`config.mk`:
```
export PLATFORM = ihp-sg13g2
export DESIGN_NAME = valid_src
export DESIGN_NICKNAME = d
export VERILOG_FILES = /design/src/rtl/drv_pkg.sv /design/src/rtl/rng.sv /design/src/rtl/valid_src.sv
export SDC_FILE = /design/constraint.sdc
export NUM_CORES = 1
export LEC_CHECK = 0
export BUFFER_PORTS_ARGS = -buffer_cell sg13g2_buf_2
export CAP_MARGIN = 10
export CORE_AREA = 22 22 155 158
export CTS_BUF_LIST = sg13g2_buf_4 sg13g2_buf_8
export DETAILED_ROUTE_END_ITERATION = 10
export DIE_AREA = 0 0 177 180
export HOLD_SLACK_MARGIN = 0.12
export PLACE_DENSITY = 0.77
export SLEW_MARGIN = 20
export SYNTH_ARGS = -nofsm -noshare
export SYNTH_HDL_FRONTEND = slang
export SYNTH_SLANG_ARGS = --single-unit
```
`constraint.sdc`:
```
create_clock -name clk -period 1.6 [get_ports clk]
set_input_delay 0.48 -clock clk [delete_from_list [all_inputs] [get_ports clk]]
set_output_delay 0.48 -clock clk [all_outputs]
set_load 0.02 [all_outputs]
```
`src/rtl/drv_pkg.sv`:
```
// Shared types and constants for the valid_src traffic driver.
package drv_pkg;
  typedef enum logic [1:0] {
    IDLE,
    SEND,
    GAP,
    DONE
  } state_e;

  localparam int GAP_LEN_W = 3;
  localparam logic [15:0] SAT_MAX = 16'hFFFF;
endpackage

```
`src/rtl/rng.sv`:
```
// Free-running 16-bit Galois LFSR; advances every cycle out of reset.
module rng #(
  parameter int unsigned SEED = 2
) (
  input  logic        clk,
  input  logic        rst_n,
  output logic [7:0]  rnd_8,
  output logic [15:0] rnd_16
);
  // An all-zero LFSR would lock up, so a zero seed falls back to 1.
  localparam logic [15:0] INIT =
    (SEED[15:0] == 16'd0) ? 16'd1 : SEED[15:0];

  logic [15:0] lfsr_q;
  logic [15:0] lfsr_d;

  always_comb begin
    lfsr_d = {1'b0, lfsr_q[15:1]};
    if (lfsr_q[0]) lfsr_d = lfsr_d ^ 16'hB400;
  end

  always_ff @(posedge clk) begin
    if (!rst_n) lfsr_q <= INIT;
    else        lfsr_q <= lfsr_d;
  end

  assign rnd_16 = lfsr_q;
  assign rnd_8  = lfsr_q[7:0];
endmodule

```
`src/rtl/valid_src.sv`:
```
// Valid/ready traffic source: emits an incrementing payload for a run
// of num_pkts transfers with random idle gaps, counting stalls.
module valid_src
  import drv_pkg::*;
#(
  parameter int DATA_W = 8,
  parameter int unsigned SEED = 2
) (
  input  logic              clk,
  input  logic              rst_n,
  input  logic              start,
  input  logic [15:0]       num_pkts,
  input  logic [7:0]        gap_thresh,
  output logic              valid,
  output logic [DATA_W-1:0] data,
  input  logic              ready,
  output logic              busy,
  output logic              done,
  output logic [15:0]       sent_cnt,
  output logic [15:0]       stall_cnt
);
  state_e                 state_q, state_d;
  logic [DATA_W-1:0]      data_q, data_d;
  logic [15:0]            sent_q, sent_d;
  logic [15:0]            stall_q, stall_d;
  logic [15:0]            npkts_q, npkts_d;
  logic [7:0]             thresh_q, thresh_d;
  logic [GAP_LEN_W-1:0]   gap_q, gap_d;
  logic [7:0]             rand_8;
  logic                   xfer;

  rng #(.SEED(SEED)) rng_i (
    .clk    (clk),
    .rst_n  (rst_n),
    .rnd_8  (rand_8),
    .rnd_16 ()
  );

  assign valid     = (state_q == SEND);
  assign busy      = (state_q == SEND) || (state_q == GAP);
  assign done      = (state_q == DONE);
  assign data      = data_q;
  assign sent_cnt  = sent_q;
  assign stall_cnt = stall_q;
  assign xfer      = valid && ready;

  always_comb begin
    state_d  = state_q;
    data_d   = data_q;
    sent_d   = sent_q;
    stall_d  = stall_q;
    npkts_d  = npkts_q;
    thresh_d = thresh_q;
    gap_d    = gap_q;
    unique case (state_q)
      IDLE: begin
        if (start) begin
          npkts_d  = num_pkts;
          thresh_d = gap_thresh;
          data_d   = '0;
          sent_d   = '0;
          stall_d  = '0;
          gap_d    = '0;
          state_d  = (num_pkts != 16'd0) ? SEND : DONE;
        end
      end
      SEND: begin
        if (!ready && stall_q != SAT_MAX)
          stall_d = stall_q + 16'd1;
        if (xfer) begin
          data_d = data_q + DATA_W'(1);
          sent_d = sent_q + 16'd1;
          if (sent_q + 16'd1 == npkts_q) begin
            state_d = DONE;
          end else if (rand_8 > thresh_q &&
                       rand_8[GAP_LEN_W-1:0] != '0) begin
            gap_d   = rand_8[GAP_LEN_W-1:0];
            state_d = GAP;
          end
        end
      end
      GAP: begin
        gap_d = gap_q - GAP_LEN_W'(1);
        if (gap_q == GAP_LEN_W'(1)) state_d = SEND;
      end
      DONE: state_d = IDLE;
      default: state_d = IDLE;
    endcase
  end

  always_ff @(posedge clk) begin
    if (!rst_n) begin
      state_q  <= IDLE;
      data_q   <= '0;
      sent_q   <= '0;
      stall_q  <= '0;
      npkts_q  <= '0;
      thresh_q <= '0;
      gap_q    <= '0;
    end else begin
      state_q  <= state_d;
      data_q   <= data_d;
      sent_q   <= sent_d;
      stall_q  <= stall_d;
      npkts_q  <= npkts_d;
      thresh_q <= thresh_d;
      gap_q    <= gap_d;
    end
  end
endmodule
```
==> flow_summary.toml, run 1 <==
[status]
status = "finished with violations"
violations = "max-fanout violations, negative setup slack"

[sta]
skew_ps = 6.82
setup_ws_ps = -119
relSlewSlack_pct = 89.2
fin_crit_sh_pct = 107
drv_fanout = 1
finalCriticalPeriod_ps = 1720
tightestPinTransition_ps = 271
finalHoldViolations = 0
setup_violations = 5
drv_slew = 0
fmax_ghz = 0.582
whs_ps = 261
rsz0062_at_grt = "yes"

[detailed_routing]
dr.pass1.iters = 4
dr_wl_metal3_mm = 7.37
wl_per_cell_um = 22.9
wl_metal2_mm = 10.1
via_per_inst = 5.70
first_iter_violations = 293
ant_nets = 0
wl_metal4_um = 929
drcViolationCount = 0
dr_total_vias = 4582
routed_wl_mm = 18.4

[finish]
layout_commonest_cell = "buf_2"
diodes = 0
fin_area_um2 = 10900
drive_gt1_share_pct = 17.0
nNetsFinal = 819
layout_common_cells = "88 x buf_2, 85 x tiehi, 77 x dfrbpq_1"
stdcell_count = 804
utilization_pct = 62.0
regArea_um2 = 4180
multi_input_area_um2 = 4080
filler_cell_count = 962
area_growth_pct = 25.8

[cts]
clockBufferDepth = 2
cts.sinks = 85
ctsHtreeMaxLevel = 4
numCtsBuffers = 17
postCtsHoldBufs = 0
cts_tree = "done"
cts_root_buf = "buf_4"
cts.clk_slew.worst_paths_ps = 40
clock_latency_ps = 340

[critical_path]
cpMaxStageDelayCell = "or4_2"
path_common_cell = "buf_2"
worstSetupPathType = "reg -> reg"
critical-path-max-stage-delay_ps = 220
worst_setup_path_start_kind = "flop"
path_buf_inv = 4
arrival_ps = 1930
end_kind = "flop"
critPathMaxFanout = 4
cp_top_family = "simple AND/OR/NAND/NOR gates"
crit_chain = "nand4_1 > buf_2 > buf_8 > nor4_2 > buf_2 > nor2_2 > a21o_1 > or4_2 > nor3_2 > buf_2 > o21ai_1 > a221oi_1"
cp.required_ps = 1810

[power_and_ir_drop]
leakage_uw = 0.461
powerDensity_nw_per_um2 = 438
irDropWorstVdd_uv = 21800

[global_route]
grt_use_metal4_pct = 0.320
grt_pass1_wl_mm = 28.9
grt-ovfl-total = 0
use_metal2_pct = 21.1
top_usage_layer = "Metal2"
antenna_found_initial = 0
grt_pass1_vias = 4409
grt_usage_pct = 7.88
gr-usage-metal3_pct = 11.2
grt_max_degree = 17

[placed_design]
dp.cells = 764
io_buffers = 70
hpwl_mm = 14.4
gp_congestion = 0.532
placement.cell_area_um2 = 10200
dp_slack_ps = -317

[floorplan]
initial_core_util_pct = 49.3
dieArea_um2 = 31900
io_pins = 71
num_rows = 35
die_y_um = 180
dieWidth_um = 177
coreArea_um2 = 17500
taps = 0

[yosys]
dominantRegCellSynth = "dfrbpq_1"
syn_avg_cell_area_um2 = 15.3
syn_inst = 564
synth-seq-cells = 85
syn_area_um2 = 8640
ys_seq_area_share_pct = 48.2
ys_types = 36
synth-warning-count = 1

[worst_hold_path]
hold_path_class = "reg -> reg"

[flow_run]
cap_violations = 0
-- path summary, 6_finish.rpt --
path                    from              end  slack (ps)  cells after the start
max              sent_cnt[3]         gap_q[1]        -120                     12
min          rng_i.rnd_16[8]  rng_i.rnd_16[7]         260                      1
max reg2reg      sent_cnt[3]         gap_q[1]        -120                     12
min reg2reg  rng_i.rnd_16[8]  rng_i.rnd_16[7]         260                      1
-- cells in the mapped netlist (all sizes together) (12+ instances only) --
| cell | number | area, um^2 |
|---|---|---|
| dfrbpq | 85 | 4160 |
| nand2 | 75 | 548 |
| nor2 | 68 | 494 |
| a21oi | 57 | 517 |
| buf | 36 | 308 |
| o21ai | 32 | 290 |
| xor2 | 27 | 392 |
| inv | 25 | 138 |
| and2 | 16 | 145 |
| nor2b | 16 | 145 |
| nand3 | 14 | 127 |
| nor3 | 14 | 149 |
| nor4 | 13 | 152 |
| nand4 | 12 | 131 |
| xnor2 | 12 | 174 |
-- metrics by stage --
stage | power, uW | setup TNS, ps
global route | 4910 | -936
floorplan | 3260 | -213
detailed placement | 3400 | -761
global placement | 3380 | -406
finish | 4760 | -399
CTS | 4770 | -158
-- kinds of logic after synthesis --
family / synth area share, %
and+or+nand+nor: 26.7
AOI/OAI and AO/OA: 12.6
DFF: 48.2
buffers and inverters: 5.17
xor gates and xnor gates: 6.55
muxes: 0.630
other: 0.0840
-- report_power, final --
group / switching, uW / internal, uW / total [uW]
Combinational: 237 / 151 / 389
Sequential: 40.3 / 2950 / 2990
Clock: 600 / 783 / 1380
-- repair_timing --
item	4_1_cts	5_1_grt
setup buffers	7	1
pin swaps	10	15
endpoints found under the setup margin	8	11
cloned	0	0
resized for setup	10	11
-- layer usage --
layer	share of wire, %	vias to the layer above
Metal1	-	2359
Metal2	55	2044
Metal3	40	179
Metal4	5.1	0
Metal5	0	-
-- area by class of cell --
| class | count | area share [%] |
|---|---|---|
| clock buffers | 17 | 3.60 |
| clock inverters | 15 | 0.751 |
| inverters | 25 | 1.27 |
| multi-input cells | 417 | 37.6 |
| flip-flops and latches | 85 | 38.4 |
| tie cells | 85 | 5.67 |
| repair buffers | 160 | 12.7 |
-- registers in the layout, indices dropped and copies added (netlist names) --
name / count
npkts_q: 16
rng_i.rnd_16: 16
sent_cnt: 16
stall_cnt: 16
data: 8
thresh_q: 8
gap_q: 3
state_q: 2
(Power assumes the default switching activity.)
==> run 2: changes to the inputs <==
Settings changed: CORE_AREA 22 22 155 158 to 18 18 151 154, DIE_AREA 0 0 177 180 to 0 0 169 172, SLEW_MARGIN 20 to 0.
==> run 2 against run 1 <==
The run still ends with max-fanout violations, negative setup slack unresolved. Die area shrank 8.8%. First-iteration DRC count down 8.9%. Via count fell by 0.48%. Non-clock buffer count grew 7. Power fell by 1.1%. Final area down 0.37%. Hold slack improved by 1.3 ps. Worst setup slack better by 15 ps. Sequential share of layout area increased by 0.12 points. Clock skew decreased by 2.2 ps. Combinational power down 3%.
==> flow_summary.toml, run 2 (synthesis results as in run 1) <==
[sta]
rsz0062_at_grt = "yes"
fin_crit_sh_pct = 107
setup_violations = 5
drv_fanout = 1
tightestPinTransition_ps = 252
finalHoldViolations = 0
finalCriticalPeriod_ps = 1700
fmax_ghz = 0.587
setup_ws_ps = -105
skew_ps = 4.62
whs_ps = 262
relSlewSlack_pct = 89.9
drv_slew = 0

[critical_path]
r2r_start = "sent_cnt[0]"
critPathMaxFanout = 5
reg2regPathDepth = 13
r2r_slack_ps = -100
cp.required_ps = 1790
reg2reg_to = "gap_q[1]"
arrival_ps = 1900
worst_setup_path_start_kind = "flop"
worstSetupPathType = "reg -> reg"
end_kind = "flop"

[floorplan]
dieWidth_um = 169
coreArea_um2 = 17500
io_pins = 71
die_y_um = 172
taps = 0
num_rows = 35
initial_core_util_pct = 49.3
dieArea_um2 = 29100

[detailed_routing]
via_per_inst = 5.65
wl_per_cell_um = 21.9
dr_total_vias = 4560
ant_nets = 0
first_iter_violations = 267
routed_wl_mm = 17.7
dr.pass1.iters = 4
drcViolationCount = 0

[power_and_ir_drop]
clkPwrFrac_pct = 28.5
p_sw_uw = 838
power_uw = 4710
p_seq_share_pct = 63.5
switching_share_pct = 17.8
combPwrFrac_pct = 8.0
powerDensity_nw_per_um2 = 435
internal_power_uw = 3870
irDropWorstVdd_uv = 28500
leakage_uw = 0.472

[worst_hold_path]
hold_path_class = "reg -> reg"
hp-start = "rng_i.rnd_16[9]"
whs_path_depth = 1
hold_end = "rng_i.rnd_16[8]"

[cts]
cts.clk_slew.worst_paths_ps = 30
clock_latency_ps = 330
ctsHtreeMaxLevel = 4
postCtsHoldBufs = 0
cts_tree = "done"
clockBufferDepth = 2
numCtsBuffers = 17
cts.sinks = 85
cts_root_buf = "buf_4"

[finish]
filler_cell_count = 916
layout_common_cells = "87 x buf_2, 85 x tiehi, 78 x dfrbpq_1"
drive_gt1_share_pct = 15.9
nNetsFinal = 826
area_growth_pct = 25.4
diodes = 0
layout_commonest_cell = "buf_2"
utilization_pct = 61.8

[placed_design]
hpwl_mm = 13.7
dp_slack_ps = -243
io_buffers = 70
gp_congestion = 0.501

[global_route]
antenna_found_initial = 0
grt_max_degree = 17
grt_usage_pct = 8.43
grt_pass1_wl_mm = 28.3
grt_pass1_vias = 4496
grt-ovfl-total = 0

[flow_run]
cap_violations = 0

[status]
status = "finished with violations"
violations = "max-fanout violations, negative setup slack"
==> run 2: cell types whose count changed in the layout (fill, tap and decap cells not counted), sizes merged <==
cell / before / now
buf: 177 / 184
inv: 40 / 36
==> run 2: worst max path at each step <==
stage	startpoint	slack, ps	cells after the start	endpoint
detailed placement	num_pkts[15]	-240	8	state_q[1]
finish	sent_cnt[0]	-100	13	gap_q[1]
floorplan	sent_cnt[0]	-70	9	gap_q[2]
global route	sent_cnt[8]	-210	9	gap_q[2]
global placement	num_pkts[15]	-190	8	state_q[1]
CTS	sent_cnt[0]	-20	11	gap_q[2]
==> run 2: area by class of cell <==
type | instances | area [um^2] | share of cell area [%]
multi-input combinational | 417 | 4050 | 37.4
clock buffer | 17 | 392 | 3.62
tie | 85 | 617 | 5.69
inverter | 25 | 138 | 1.27
sequential | 85 | 4180 | 38.5
timing repair buffer | 167 | 1400 | 12.9
clock inverter | 11 | 59.9 | 0.553
==> run 2: power groups by stage <==
stage | registers [uW] | clock network, uW | logic [uW]
final | 2990 | 1340 | 378
after CTS | 2990 | 1380 | 369
after global routing | 3000 | 1460 | 423
after detailed placement | 3020 | 0 | 364
after floorplan | 3010 | 0 | 256
after global placement | 3020 | 0 | 352
==> run 2: through the flow <==
stage	TNS, ps	cell area (um^2)	instances
floorplan	-213	9310	648
global placement	-211	10200	762
detailed placement	-510	10200	762
CTS	-42.0	10800	808
global route	-878	10800	807
finish	-365	10800	807
==> run 2: routing by layer <==
metal   up-vias  wire [um]  track usage (%)
Metal5        -          0                0
Metal4        0        760            0.161
Metal3      161       7240             12.2
Metal2     2034       9690             22.8
Metal1     2365          -                -
==> run 2: critical path, cell delays in order (launching register included) <==
cell and delay [ps]:
dfrbpq_2 190, buf_2 70, nand3_1 150, buf_2 120, nor3_2 100, buf_2 110
buf_1 70, buf_1 70, a21o_1 80, and3_1 130, or4_2 120, nor3_2 60
or3_2 170, a221oi_1 130
==> run 2: timing repair <==
item / 4_1_cts / 5_1_grt
endpoints found under the setup margin: 6 / 13
gates resized for setup: 6 / 10
setup buffers: 18 / 3
pin swaps: 12 / 14
==> run 3: changes to the inputs <==
Settings changed: BUFFER_PORTS_ARGS -buffer_cell sg13g2_buf_2 to default, DONT_BUFFER_PORTS from default to 1, PLACE_DENSITY 0.77 to 0.72.
==> run 3 against run 2 <==
The flow still finishes with violations (max-fanout violations, negative setup slack). Register-to-register slack improved by 40 ps. Die area did not move. Non-clock buffer count decreased by 78. Critical endpoint is now gap_q[2]. Worst setup slack improved by 40 ps. Count of clock-buffer cells in the layout unchanged. Highest routed layer unchanged. Fmax rose by 2.4%.
==> flow_summary.toml, run 3 (synthesis results as in run 1) <==
[status]
status = "finished with violations"
violations = "max-fanout violations, negative setup slack"

[sta]
drv_fanout = 1
setup_ws_ps = -64.6
setup_violations = 3
setup_tns_ps = -106
finalHoldViolations = 0
drv_slew = 0
rsz0062_at_grt = "yes"
skew_ps = 6.55
tightestPinTransition_ps = 313
fmax_ghz = 0.601
finalCriticalPeriod_ps = 1660
fin_crit_sh_pct = 104
relSlewSlack_pct = 87.5

[detailed_routing]
routed_wl_mm = 17.9
dr_total_vias = 4305
first_iter_violations = 234
dr.pass1.iters = 4
wl_per_cell_um = 24.6
ant_nets = 0
via_per_inst = 5.91
drcViolationCount = 0

[cts]
numCtsBuffers = 17
cts.sinks = 85
postCtsHoldBufs = 0
cts_tree = "done"
ctsHtreeMaxLevel = 4
cts.clk_slew.worst_paths_ps = 30
clockBufferDepth = 2
cts_root_buf = "buf_4"
clock_latency_ps = 340

[floorplan]
io_pins = 71
dieWidth_um = 169
taps = 0
num_rows = 35
dieArea_um2 = 29100
coreArea_um2 = 17500
initial_core_util_pct = 49.3
die_y_um = 172

[critical_path]
worst_setup_path_start_kind = "flop"
crit_chain = "nand4_1 > buf_4 > nor4_2 > buf_2 > nor2_2 > a21o_1 > or4_2 > nor3_2 > o21ai_1 > a221oi_1"
worstSetupPathType = "reg -> reg"
critPathMaxFanout = 5
cp.required_ps = 1790
cpMaxStageDelayCell = "or4_2"
arrival_ps = 1860
end_kind = "flop"
r2r_slack_ps = -60
critical-path-max-stage-delay_ps = 220
reg2regPathDepth = 10

[global_route]
grt_pass1_wl_mm = 28.2
grt-ovfl-total = 0
grt_max_degree = 17
antenna_found_initial = 0
grt_usage_pct = 8.56
grt_pass1_vias = 4202

[finish]
area_growth_pct = 17.8
layout_commonest_cell = "tiehi"
stdcell_count = 729
drive_gt1_share_pct = 8.37
regArea_um2 = 4170
multi_input_area_um2 = 4070
layout_common_cells = "85 x tiehi, 79 x dfrbpq_1, 71 x nand2_1"
filler_cell_count = 948
fin_area_um2 = 10200
nNetsFinal = 748
diodes = 0

[placed_design]
gp_congestion = 0.514
placement.cell_area_um2 = 9620
hpwl_mm = 14.2
io_buffers = 0
dp.cells = 694

[power_and_ir_drop]
irDropWorstVdd_uv = 13700
leakage_uw = 0.503
powerDensity_nw_per_um2 = 459

[worst_hold_path]
whs_path_depth = 1
hold_path_class = "in -> reg"

[flow_run]
cap_violations = 0
-- run 3: path summary, 6_finish.rpt --
check / endpoint / start
hold / removal: rng_i.rnd_16[1] / rst_n
hold reg to reg: rng_i.rnd_16[9] / rng_i.rnd_16[10]
setup / recovery: gap_q[2] / sent_cnt[3]
setup reg to reg: gap_q[2] / sent_cnt[3]
-- run 3: cell type report --
class                      instances  share of cell area, %
clock buffer                      17                   3.85
clock inverter                    11                  0.588
timing repair buffer              89                   7.20
inverter                          25                   1.35
sequential                        85                   41.0
multi-input combinational        417                   39.9
tie                               85                   6.06
-- run 3: report_power, final --
part	switching, uW	internal [uW]
Sequential	41.0	2950
Combinational	217	127
Clock	564	774
Total	821	3850
-- run 3: metrics by stage --
stage	util (%)	hold slack, ps	power [uW]	setup WS, ps
2_1_floorplan	-	249	3260	-71.3
3_3_place_gp	54.9	252	3340	13.7
3_5_place_dp	54.9	256	3360	-85.5
4_1_cts	57.9	237	4700	-30.9
5_1_grt	58.1	217	4850	-121
6_report	58.1	234	4670	-64.6
-- run 3: worst max-delay path, delay by kind of cell, from the launching register on --
| family | cells | cell delay [ps] |
|---|---|---|
| compound gates | 3 | 350 |
| buf+inv | 2 | 240 |
| flops | 1 | 190 |
| simple gates | 5 | 750 |
-- run 3: routing by layer --
metal | track usage (%) | share of wire, % | wire, um | up-vias
Metal1 | - | - | - | 2218
Metal2 | 23.2 | 54 | 9680 | 1922
Metal3 | 12.3 | 41 | 7410 | 165
Metal4 | 0.161 | 4.6 | 820 | 0
Metal5 | 0 | 0 | 0 | -
-- run 3: timing repair --
| action | in CTS | in global routing |
|---|---|---|
| pin swaps | 6 | 7 |
| setup buffers | 6 | 1 |
| setup endpoints to repair | 6 | 7 |
| gates resized for setup | 10 | 6 |
| gates cloned | 0 | 0 |
